### config.mk
export PLATFORM = ihp-sg13g2
export DESIGN_NAME = lr_binary_modexp
export DESIGN_NICKNAME = d
export VERILOG_FILES = /design/src/rtl/lr_binary_modexp.sv
export SDC_FILE = /design/constraint.sdc
export NUM_CORES = 1
export LEC_CHECK = 0
export BUFFER_PORTS_ARGS = -buffer_cell sg13g2_buf_2
export CAP_MARGIN = 40
export CORE_MARGIN = 18
export CORE_UTILIZATION = 56
export CTS_CLUSTER_SIZE = 8
export DETAILED_ROUTE_END_ITERATION = 10
export HOLD_SLACK_MARGIN = 0.06
export PLACE_DENSITY = 0.77
export SETUP_SLACK_MARGIN = 0.02
export SYNTH_ARGS = -nofsm -noshare
export SYNTH_HDL_FRONTEND = slang
export SYNTH_SLANG_ARGS = --single-unit
### constraint.sdc
create_clock -name clk -period 11.1 [get_ports clk]
set_input_delay 0.555 -clock clk [delete_from_list [all_inputs] [get_ports clk]]
set_output_delay 0.555 -clock clk [all_outputs]
set_load 0.02 [all_outputs]
### src/rtl/lr_binary_modexp.sv
// Left-to-right square-and-multiply modular exponentiator: r = base^exp mod modulus.
// Each modular product runs through a bit-serial interleaved multiplier, one multiplier bit per clock.
module lr_binary_modexp #(
    parameter int WIDTH = 32
) (
    input  logic             clk,
    input  logic             rstn,
    input  logic             md_start,
    input  logic [WIDTH-1:0] base,
    input  logic [WIDTH-1:0] exp,
    input  logic [WIDTH-1:0] modulus,
    output logic [WIDTH-1:0] r,
    output logic             busy,
    output logic             done
);
    localparam int CW = (WIDTH > 1) ? $clog2(WIDTH) : 1;

    typedef enum logic [2:0] {
        IDLE,
        LOAD,
        SQR,
        MUL,
        DONE
    } state_t;

    state_t state, state_next;

    logic [WIDTH-1:0] b_reg;
    logic [WIDTH-1:0] e_reg;
    logic [WIDTH-1:0] m_reg;
    logic [WIDTH-1:0] acc;
    logic [WIDTH+1:0] p;
    logic [CW-1:0]    j;
    logic [CW-1:0]    i;

    logic [WIDTH-1:0] y_op;
    logic [WIDTH+1:0] m_ext;
    logic [WIDTH+1:0] m_dbl;
    logic [WIDTH+1:0] p_dbl;
    logic [WIDTH+1:0] p_step;
    logic             last_step;
    logic             m_small;

    // One interleaved step: 2P plus the selected multiplicand stays below 3M,
    // so at most two conditional subtractions restore P < M.
    always_comb begin
        y_op      = (state == MUL) ? b_reg : acc;
        m_ext     = {2'b00, m_reg};
        m_dbl     = m_ext << 1;
        p_dbl     = (p << 1) + (acc[j] ? {2'b00, y_op} : '0);
        p_step    = p_dbl;
        if (p_dbl >= m_dbl) begin
            p_step = p_dbl - m_dbl;
        end else if (p_dbl >= m_ext) begin
            p_step = p_dbl - m_ext;
        end
        last_step = (j == '0);
        m_small   = (m_reg < WIDTH'(2));
    end

    always_ff @(posedge clk) begin
        if (!rstn) begin
            state <= IDLE;
        end else begin
            state <= state_next;
        end
    end

    // The NEXT decision is folded into the last multiplier cycle, so a
    // square is followed directly by its multiply, the next square, or DONE.
    always_comb begin
        state_next = state;
        busy       = 1'b0;
        done       = 1'b0;
        case (state)
            IDLE: begin
                if (md_start) begin
                    state_next = LOAD;
                end
            end
            LOAD: begin
                busy       = 1'b1;
                state_next = m_small ? DONE : SQR;
            end
            SQR: begin
                busy = 1'b1;
                if (last_step) begin
                    if (e_reg[i]) begin
                        state_next = MUL;
                    end else if (i == '0) begin
                        state_next = DONE;
                    end else begin
                        state_next = SQR;
                    end
                end
            end
            MUL: begin
                busy = 1'b1;
                if (last_step) begin
                    state_next = (i == '0) ? DONE : SQR;
                end
            end
            DONE: begin
                done       = 1'b1;
                state_next = IDLE;
            end
            default: begin
                state_next = IDLE;
            end
        endcase
    end

    always_ff @(posedge clk) begin
        if (!rstn) begin
            b_reg <= '0;
            e_reg <= '0;
            m_reg <= '0;
            acc   <= '0;
            p     <= '0;
            j     <= '0;
            i     <= '0;
            r     <= '0;
        end else begin
            case (state)
                IDLE: begin
                    if (md_start) begin
                        b_reg <= base;
                        e_reg <= exp;
                        m_reg <= modulus;
                    end
                end
                LOAD: begin
                    acc <= WIDTH'(1);
                    p   <= '0;
                    j   <= CW'(WIDTH - 1);
                    i   <= CW'(WIDTH - 1);
                    if (m_small) begin
                        r <= '0;
                    end
                end
                SQR, MUL: begin
                    if (last_step) begin
                        acc <= p_step[WIDTH-1:0];
                        p   <= '0;
                        j   <= CW'(WIDTH - 1);
                        if (state_next == DONE) begin
                            r <= p_step[WIDTH-1:0];
                        end
                        if (state_next == SQR) begin
                            i <= i - CW'(1);
                        end
                    end else begin
                        p <= p_step;
                        j <= j - CW'(1);
                    end
                end
                default: begin
                end
            endcase
        end
    end
endmodule

==> results of run 1 <==
cells in the mapped netlist (2+ instances only):
| master | instances | share of area (%) |
|---|---|---|
| nor4_2 | 8 | 0.56 |
| xor2_1 | 33 | 1.5 |
| nor3_1 | 52 | 1.5 |
| dfrbpq_1 | 206 | 33 |
| a21oi_2 | 9 | 0.42 |
| nand4_1 | 38 | 1.3 |
| xnor2_1 | 113 | 5.3 |
| and4_1 | 13 | 0.61 |
| o21ai_1 | 213 | 6.2 |
| nor4_1 | 41 | 1.4 |
| nand3b_1 | 5 | 0.20 |
| nand2_1 | 229 | 5.4 |
| buf_16 | 4 | 0.58 |
| a22oi_1 | 36 | 1.3 |
| nand3_1 | 66 | 1.9 |
| or3_1 | 7 | 0.29 |
| mux2_1 | 171 | 10 |
| nand2_2 | 3 | 0.11 |
| nor2_1 | 161 | 3.8 |
| a221oi_1 | 52 | 2.4 |
| nand2b_1 | 26 | 0.76 |
| nor3_2 | 4 | 0.21 |
| buf_2 | 46 | 1.3 |
| and2_1 | 149 | 4.4 |
| buf_1 | 185 | 4.3 |
| buf_8 | 19 | 1.4 |
| inv_1 | 81 | 1.4 |
| a21oi_1 | 95 | 2.8 |
| buf_4 | 25 | 1.2 |
| or4_1 | 18 | 0.84 |
| and3_1 | 13 | 0.53 |
| nor2b_1 | 15 | 0.44 |
| or2_1 | 23 | 0.67 |
| nand2b_2 | 2 | 0.094 |
| a21o_1 | 31 | 1.3 |
| mux4_1 | 7 | 0.86 |
cell families (layout without fill, tap and decap cells):
| kind of cell | after synthesis | count (layout) |
|---|---|---|
| simple gates | 874 | 874 |
| mux | 179 | 179 |
| other cells | 1 | 206 |
| compound gates | 436 | 436 |
| buf+inv | 361 | 387 |
| xor+xnor | 146 | 146 |
| flops | 206 | 206 |
path summary, 6_finish.rpt:
check             depth (start not counted)      end  slack [ps]  startpoint
setup / recovery                         30  acc[11]        4480        j[2]
hold / removal                            2     p[5]         280        p[5]
setup reg to reg                         30  acc[11]        4480        j[2]
hold reg to reg                           2     p[5]         280        p[5]
critical path, delay by kind of cell (launching register included):
family | cells | cell delay [ps]
AO/OA/AOI/OAI | 12 | 2580
AND/OR/NAND/NOR | 9 | 1640
buffers and inverters | 6 | 1330
XOR/XNOR | 2 | 520
flip-flops | 1 | 230
multiplexers | 1 | 210
layout make-up:
type / count / area (µm²) / share of cell area [%]
flip-flops and latches: 206 / 10090 / 30.23
tie cells: 206 / 1495 / 4.479
clock buffers: 33 / 1388 / 4.158
clock inverters: 1 / 7.258 / 0.02174
multi-input cells: 1635 / 17750 / 53.16
repair buffers: 271 / 2206 / 6.609
inverters: 82 / 448.2 / 1.342
per-layer routing:
layer | vias up | part of all wire, %
Metal3 | 746 | 44
Metal1 | 7936 | -
Metal4 | 10 | 7.6
Metal5 | - | 0.15
Metal2 | 7219 | 49
through the flow:
stage	utilization, %	hold WS, ps	instance area (µm²)	std cells	worst slack, ps
after floorplan	-	262.5	32530	2408	6792
after global placement	58.03	269.1	31990	2400	4791
after detailed placement	58.03	275.4	31990	2400	4661
after CTS	60.56	283.0	33380	2434	4626
after global routing	60.56	302.1	33380	2434	3997
final	60.56	283.7	33380	2434	4482
power groups by stage:
stage | clock (mW) | sequential (mW) | combinational (mW)
finish | 0.623 | 1.09 | 0.450
global route | 0.655 | 1.09 | 0.490
CTS | 0.628 | 1.09 | 0.443
detailed placement | 0 | 1.10 | 0.440
global placement | 0 | 1.10 | 0.432
floorplan | 0 | 1.07 | 0.395
cell usage in the layout (no fill, tap or decap), types with 36 or more instances in the layout:
master,count
a21oi_1,95
a221oi_1,52
a22oi_1,36
and2_1,149
buf_1,139
buf_2,132
dfrbpq_1,206
inv_1,81
mux2_1,171
nand2_1,229
nand3_1,66
nand4_1,38
nor2_1,161
nor3_1,52
nor4_1,41
o21ai_1,213
tiehi,206
xnor2_1,113
==> flow_metrics.env, run 1 <==
export IMPL_yosysSeqAreaShare_pct=32.51
export IMPL_die_h_um=271.5
export IMPL_synthToLayoutAreaGrowth_pct=7.527
export IMPL_die_w_um=271.5
export IMPL_max_flop_register="p"
export IMPL_drive_above_1_share_pct=8.012
export IMPL_switchingPower_uw=515.9
export IMPL_cts_htree_levels=2
export IMPL_core_area_um2=55120
export IMPL_totalWireLength_um=67010
export IMPL_relSlewSlack_pct=76.15
export IMPL_wl_metal2_um=32570
export IMPL_ctsResizeCount=0
export IMPL_drv_cap=0
export IMPL_cts_clk_slew_worst_paths_ps=30
export IMPL_io_pins=133
export IMPL_finalWorstPathRequiredPeriod_ps=6618
export IMPL_tightest_slew_ps=598.0
export IMPL_p_clk_share_pct=28.8
export IMPL_p_per_area_nw_per_um2=64.79
export IMPL_crit_required_ps=11280
export IMPL_place_gp_congestion=0.5518
export IMPL_initial_core_util_pct=56.32
export IMPL_synth_seq_cells=206
export IMPL_setup_viol_count_final=0
export IMPL_skew_ps=10.46
export IMPL_gr_total_overflow=0
export IMPL_p_sw_share_pct=23.85
export IMPL_dieArea_um2=73690
export IMPL_portBuffers=132
export IMPL_dr_total_vias=15911
export IMPL_drv_slew=0
export IMPL_largest_register_ffs=33
export IMPL_cts_tree="built"
export IMPL_metal3_usage_pct=18.49
export IMPL_syn_inst=2203
export IMPL_place_hpwl_um=53860
export IMPL_cts_hold_buf=0
export IMPL_worstPathArrival_ps=6800
export IMPL_rsz0062_at_grt="no"
export IMPL_use_metal2_pct=28.50
export IMPL_nWellTaps=0
export IMPL_grt_max_degree=9
export IMPL_synth_xor_area_share_pct=6.826
export IMPL_ctsRootBufferMaster="buf_8"
export IMPL_cts_buffers=31
export IMPL_leakagePower_nw=1529
export IMPL_grt_pass1_vias=15325
export IMPL_crit_fanout=8
export IMPL_remaining_drc_errors=0
export IMPL_yosysUniqueCellTypes=40
export IMPL_crit_path_end_kind="flop"
export IMPL_dr_pass1_iters=5
export IMPL_status="completed"
export IMPL_clock_sinks=206
export IMPL_wl_metal4_um=5121
export IMPL_critPathKind="flop to flop"
export IMPL_sequentialPowerShare_pct=50.4
export IMPL_grt_usage_pct=11.63
export IMPL_synthMuxAreaShare_pct=10.92
export IMPL_setup_tns_ps=0
export IMPL_cp_slowest_cell="nor4_1"
export IMPL_synth_compound_area_share_pct=14.38
export IMPL_synthesis_area_um2=31050
export IMPL_hold_violations=0
export IMPL_insertion_delay_ps=310
export IMPL_cts_setup_buffers=0
export IMPL_power_internal_mw=1.646
export IMPL_yosysWarnings=1
export IMPL_syn_area_per_cell_um2=14.09
export IMPL_crit_path_frequent_cell="a221oi_1"
export IMPL_synthSimpleGateAreaFrac_pct=25.04
export IMPL_min_path_type="flop to flop"
export IMPL_post_route_period_util_pct=59.62
export IMPL_clk_path_buf_depth=3
export IMPL_maxClockFrequency_mhz=151.1
export IMPL_busiest_layer="Metal2"
export IMPL_power_frac_comb_pct=20.8
export IMPL_vias_per_cell=6.537
export IMPL_drv_fanout=0
export IMPL_total_power_mw=2.163
export IMPL_peakVddDrop_uv=1763
export IMPL_grtUsagemetal4_pct=0.5951
export IMPL_ys_flop_type="dfrbpq_1"
export IMPL_rows=62
export IMPL_drtAntennaViolNets=0
export IMPL_worst_setup_path_start_kind="flop"
export IMPL_fill_cells=2930
export IMPL_nNetsFinal=2532
export IMPL_antenna_found_initial=0
export IMPL_synth_comb_area_leader="simple AND/OR/NAND/NOR gates"
export IMPL_drt_initial_drc_count=1018
export IMPL_wire_per_inst_um=27.53
export IMPL_diodes=0
export IMPL_metal3_length_um=29220
export IMPL_slowest_delay_ps=510
export IMPL_grt_pass1_wl_um=102900
No activity file was read; power rests on OpenSTA's default activity.
==> run 2, diff against run 1 <==
--- a/config.mk
+++ b/config.mk
@@ -5,6 +5,7 @@
 export SDC_FILE = /design/constraint.sdc
 export NUM_CORES = 1
 export LEC_CHECK = 0
+export ABC_AREA = 1
 export BUFFER_PORTS_ARGS = -buffer_cell sg13g2_buf_2
 export CAP_MARGIN = 40
 export CORE_MARGIN = 18
==> constraint.sdc (replaced) <==
create_clock -name clk -period 6.55 [get_ports clk]
set_input_delay 0.3275 -clock clk [delete_from_list [all_inputs] [get_ports clk]]
set_output_delay 0.3275 -clock clk [all_outputs]
set_load 0.02 [all_outputs]
==> run 2 against run 1 <==
Via count is 9.8% lower. Clock power is 69% higher. Clock skew is 3.2 ps higher. Final area is 8.6% lower. Highest routed layer is now Metal4.
==> flow_metrics.env, run 2 <==
export IMPL_synth_area_top_cells="dfrbpq_1, nand2_1, o21ai_1"
export IMPL_crit_path_frequent_cell="nand2_2"
export IMPL_setup_tns_ps=0
export IMPL_grt_pass1_wl_um=89520
export IMPL_drv_fanout=0
export IMPL_synth_seq_cells=206
export IMPL_sequentialPowerShare_pct=42.1
export IMPL_min_to="m_reg[23]"
export IMPL_crit_required_ps=6720
export IMPL_cts_clk_slew_worst_paths_ps=30
export IMPL_cts_tree="built"
export IMPL_crit_fanout=8
export IMPL_die_w_um=256.5
export IMPL_dieArea_um2=65770
export IMPL_rr_endpoint="r[25]"
export IMPL_place_hpwl_um=47620
export IMPL_grt_usage_pct=11.32
export IMPL_max_flop_register="p"
export IMPL_post_route_period_util_pct=86.58
export IMPL_layout_common_cells="nand2_1, o21ai_1, a21oi_1"
export IMPL_power_internal_mw=3.095
export IMPL_cts_setup_buffers=0
export IMPL_p_sw_share_pct=33.33
export IMPL_slowest_delay_ps=270
export IMPL_design_area_um2=30500
export IMPL_crit_path_end_kind="flop"
export IMPL_drtAntennaViolNets=0
export IMPL_diodes=0
export IMPL_grt_pass1_vias=14307
export IMPL_insertion_delay_ps=310
export IMPL_finalWorstPathRequiredPeriod_ps=5671
export IMPL_clk_path_buf_depth=3
export IMPL_status="completed"
export IMPL_rows=58
export IMPL_total_power_mw=4.644
export IMPL_ctsRootBufferMaster="buf_8"
export IMPL_maxClockFrequency_mhz=176.3
export IMPL_yosysWarnings=1
export IMPL_critPathKind="flop to flop"
export IMPL_setup_viol_count_final=0
export IMPL_dp_cells=2481
export IMPL_final_core_util_pct=63.28
export IMPL_peakVddDrop_uv=7904
export IMPL_cp_slowest_cell="xnor2_1"
export IMPL_synth_top_cell_by_area="dfrbpq_1"
export IMPL_worst_setup_path_start_kind="flop"
export IMPL_syn_inst=2145
export IMPL_power_frac_comb_pct=35.3
export IMPL_rr_startpoint="j[2]"
export IMPL_portBuffers=132
export IMPL_switchingPower_mw=1.548
export IMPL_die_h_um=256.5
export IMPL_drt_initial_drc_count=909
export IMPL_fill_cells=2683
export IMPL_drive_above_1_share_pct=12.05
export IMPL_remaining_drc_errors=0
export IMPL_leakagePower_nw=1239
export IMPL_syn_area_per_cell_um2=12.69
export IMPL_drv_slew=0
export IMPL_reg2regPathDepth=56
export IMPL_dr_pass1_iters=5
export IMPL_hold_depth=3
export IMPL_p_per_area_nw_per_um2=152.3
export IMPL_nNetsFinal=2613
export IMPL_layout_setup_ws_ps=878.8
export IMPL_largest_register_ffs=33
export IMPL_synthTopCellsByCount="nand2_1, o21ai_1, a21oi_1"
export IMPL_totalWireLength_um=57350
export IMPL_min_path_type="input pin to flop"
export IMPL_vias_per_cell=5.709
export IMPL_tightest_slew_ps=449.2
export IMPL_clock_sinks=206
export IMPL_yosysSeqAreaShare_pct=37.08
export IMPL_wire_per_inst_um=22.80
export IMPL_cts_buffers=31
export IMPL_cts_htree_levels=2
export IMPL_layout_commonest_cell="nand2_1"
export IMPL_ys_flop_type="dfrbpq_1"
export IMPL_synthesis_area_um2=27220
export IMPL_gr_total_overflow=0
export IMPL_ctsResizeCount=0
export IMPL_drv_cap=0
export IMPL_dr_total_vias=14357
export IMPL_grt_max_degree=9
export IMPL_cts_hold_buf=0
export IMPL_p_clk_share_pct=22.6
export IMPL_synth_most_common_cell="nand2_1"
export IMPL_final_cells=2515
export IMPL_placed_area_um2=29100
export IMPL_worstPathArrival_ps=5840
export IMPL_yosysUniqueCellTypes=37
export IMPL_nWellTaps=0
export IMPL_min_from="modulus[23]"
export IMPL_whs_ps=223.2
export IMPL_relSlewSlack_pct=82.09
export IMPL_io_pins=133
export IMPL_synthToLayoutAreaGrowth_pct=12.05
export IMPL_place_ws_ps=1011
export IMPL_hold_violations=0
export IMPL_reg2reg_slack_ps=880
export IMPL_antenna_found_initial=0
export IMPL_rsz0062_at_grt="no"
export IMPL_skew_ps=13.64
export IMPL_yosysTopAreaCellShare_pct=37.08
export IMPL_place_gp_congestion=0.5296
export IMPL_core_area_um2=48200
export IMPL_initial_core_util_pct=56.47
run 2: changes by cell type after synthesis, moves of 63 or more:
| cell | delta |
|---|---|
| nand2_1 | +187 |
| nand2_2 | +93 |
| a21oi_1 | +139 |
| xnor2_1 | -63 |
| and2_1 | -144 |
| nand3_1 | +98 |
| buf_1 | -119 |
| inv_1 | +132 |
| mux2_1 | -171 |
run 2: critical path, delay by kind of cell, from the launching register on:
family,cells,cell delay (ps)
and+or+nand+nor,45,3700
buffers and inverters,7,1000
xor gates and xnor gates,2,460
DFF,1,200
AOI/OAI and AO/OA,2,180
run 2: power groups by stage:
stage / clock network, mW / logic (mW) / registers [mW]
floorplan: 0 / 1.43 / 1.93
global placement: 0 / 1.57 / 1.96
detailed placement: 0 / 1.61 / 1.97
CTS: 1.06 / 1.62 / 1.95
global route: 1.10 / 1.82 / 1.97
finish: 1.05 / 1.64 / 1.95
run 2: final cells by class:
type | count | area (µm²) | share of cell area (%)
tie cells | 206 | 1495 | 4.902
clock inverters | 1 | 7.258 | 0.02380
flip-flops and latches | 206 | 10090 | 33.09
inverters | 227 | 1308 | 4.289
clock buffers | 33 | 1388 | 4.551
multi-input cells | 1575 | 14030 | 46.01
repair buffers | 267 | 2177 | 7.139
run 2: worst max path at each step:
stage | end | depth (start not counted) | startpoint | slack [ps]
3_3_place_gp | r[25] | 55 | j[2] | 1160
4_1_cts | r[25] | 55 | j[2] | 970
6_report | r[25] | 56 | j[2] | 880
5_1_grt | r[23] | 58 | j[0] | 290
3_5_place_dp | r[25] | 56 | j[0] | 1010
2_1_floorplan | p[0] | 55 | state[1] | 2450
run 2: per-layer routing:
metal	global-route usage (%)	up-vias	wire, µm
Metal3	19.34	400	27240
Metal5	0	-	0
Metal2	26.27	6341	27760
Metal4	0.3562	0	2349
Metal1	-	7616	-
run 2: kinds of logic (layout without fill, tap and decap cells):
group | Yosys count | after routing | share of synthesized area [%]
compound gates | 505 | 505 | 17.33
xor+xnor | 74 | 74 | 3.946
buf+inv | 363 | 528 | 11.35
flops | 206 | 206 | 37.08
other cells | 1 | 206 | 0.02666
simple gates | 996 | 996 | 30.28
==> run 3, diff against run 2 <==
==> constraint.sdc (replaced) <==
create_clock -name clk -period 7 [get_ports clk]
set_input_delay 0.35 -clock clk [delete_from_list [all_inputs] [get_ports clk]]
set_output_delay 0.35 -clock clk [all_outputs]
set_load 0.02 [all_outputs]
==> run 3 against run 2 <==
Die area stayed put. Global-route usage barely moved. Final area hardly changed. Largest power group unchanged.
==> flow_metrics.env, run 3 (same netlist as run 2, synthesis figures left out) <==
export IMPL_hold_depth=3
export IMPL_max_flop_register="p"
export IMPL_drv_slew=0
export IMPL_place_hpwl_um=47640
export IMPL_fill_cells=2625
export IMPL_nNetsFinal=2617
export IMPL_worstPathArrival_ps=5930
export IMPL_synthToLayoutAreaGrowth_pct=12.16
export IMPL_rr_startpoint="j[0]"
export IMPL_grt_pass1_vias=14397
export IMPL_layout_setup_ws_ps=1240
export IMPL_reg2regPathDepth=58
export IMPL_min_to="e_reg[1]"
export IMPL_crit_path_frequent_cell="nand2_2"
export IMPL_skew_ps=21.37
export IMPL_largest_register_ffs=33
export IMPL_relSlewSlack_pct=74.93
export IMPL_layout_commonest_cell="nand2_1"
export IMPL_grt_max_degree=9
export IMPL_wire_per_inst_um=22.66
export IMPL_sequentialPowerShare_pct=42.0
export IMPL_antenna_found_initial=0
export IMPL_cts_hold_buf=0
export IMPL_worst_setup_path_start_kind="flop"
export IMPL_final_core_util_pct=63.34
export IMPL_grt_usage_pct=11.35
export IMPL_core_area_um2=48200
export IMPL_crit_fanout=8
export IMPL_cts_setup_buffers=0
export IMPL_clk_path_buf_depth=3
export IMPL_slowest_delay_ps=260
export IMPL_diodes=0
export IMPL_min_from="exp[1]"
export IMPL_dieArea_um2=65770
export IMPL_setup_viol_count_final=0
export IMPL_io_pins=133
export IMPL_dr_pass1_iters=5
export IMPL_critPathKind="flop to flop"
export IMPL_rr_endpoint="r[7]"
export IMPL_ctsRootBufferMaster="buf_8"
export IMPL_remaining_drc_errors=0
export IMPL_power_internal_mw=2.898
export IMPL_cts_buffers=31
export IMPL_rsz0062_at_grt="no"
export IMPL_whs_ps=238.1
export IMPL_placed_area_um2=29130
export IMPL_cts_htree_levels=2
export IMPL_totalWireLength_um=57080
export IMPL_cp_slowest_cell="buf_1"
export IMPL_p_sw_share_pct=33.41
export IMPL_insertion_delay_ps=320
export IMPL_total_power_mw=4.355
export IMPL_leakagePower_nw=1244
export IMPL_hold_violations=0
export IMPL_tightest_slew_ps=628.6
export IMPL_drive_above_1_share_pct=12.03
export IMPL_initial_core_util_pct=56.47
export IMPL_maxClockFrequency_mhz=173.6
export IMPL_peakVddDrop_uv=11340
export IMPL_cts_clk_slew_worst_paths_ps=30
export IMPL_place_gp_congestion=0.5256
export IMPL_drtAntennaViolNets=0
export IMPL_die_w_um=256.5
export IMPL_switchingPower_mw=1.455
export IMPL_status="completed"
export IMPL_ctsResizeCount=0
export IMPL_final_cells=2519
export IMPL_clock_sinks=206
export IMPL_rows=58
export IMPL_min_path_type="input pin to flop"
export IMPL_dr_total_vias=14361
export IMPL_crit_path_end_kind="flop"
export IMPL_power_frac_comb_pct=35.5
export IMPL_cts_tree="built"
export IMPL_setup_tns_ps=0
export IMPL_layout_area_seq_um2=10090
export IMPL_drv_fanout=0
export IMPL_die_h_um=256.5
export IMPL_crit_required_ps=7170
export IMPL_p_per_area_nw_per_um2=142.7
export IMPL_finalWorstPathRequiredPeriod_ps=5760
export IMPL_design_area_um2=30530
export IMPL_nWellTaps=0
export IMPL_portBuffers=132
export IMPL_vias_per_cell=5.701
export IMPL_p_clk_share_pct=22.5
export IMPL_drv_cap=0
export IMPL_dp_cells=2485
export IMPL_post_route_period_util_pct=82.29
export IMPL_layout_common_cells="nand2_1, o21ai_1, a21oi_1"
export IMPL_place_ws_ps=1365
export IMPL_grt_pass1_wl_um=89990
export IMPL_multiInputGateArea_um2=14030
export IMPL_reg2reg_slack_ps=1240
export IMPL_drt_initial_drc_count=870
export IMPL_gr_total_overflow=0
==> run 3: changes by cell type in the layout (fill, tap and decap cells not counted), sizes merged <==
cell	previous run	this run
buf	300	304
==> run 3: power groups by stage <==
stage	clock network [mW]	logic, mW	registers [mW]
after floorplan	0	1.33	1.81
after global placement	0	1.47	1.84
after detailed placement	0	1.51	1.84
after CTS	0.984	1.52	1.83
after global routing	1.03	1.72	1.84
final	0.979	1.55	1.83
==> run 3: layout make-up <==
type | instances | area share, %
multi-input combinational | 1575 | 45.96
sequential | 206 | 33.06
timing repair buffer | 271 | 7.227
tie | 206 | 4.897
clock buffer | 33 | 4.547
inverter | 227 | 4.285
clock inverter | 1 | 0.02377
==> run 3: worst max-delay path by stage <==
stage                  start  slack (ps)  endpoint
finish                  j[0]        1240      r[7]
floorplan           state[1]        2900      p[0]
global route            j[2]         560      r[5]
global placement        j[2]        1540      r[7]
CTS                     j[2]        1320      r[7]
detailed placement      j[2]        1360      r[7]
==> run 3: critical path: cells and delay by family (launching register included) <==
| kind | cells | cell delay, ps |
|---|---|---|
| xor+xnor | 2 | 300 |
| compound gates | 5 | 450 |
| flops | 1 | 210 |
| simple gates | 43 | 3460 |
| buf+inv | 8 | 1190 |
==> run 3: per-layer routing <==
layer / routed length (µm) / track usage (%) / part of all wire [%] / vias to the layer above
Metal4: 2187 / 0.3364 / 3.8 / 6
Metal3: 27650 / 19.90 / 48 / 386
Metal2: 27190 / 25.72 / 48 / 6345
Metal5: 44 / 0 / 0.077 / -
Metal1: - / - / - / 7624
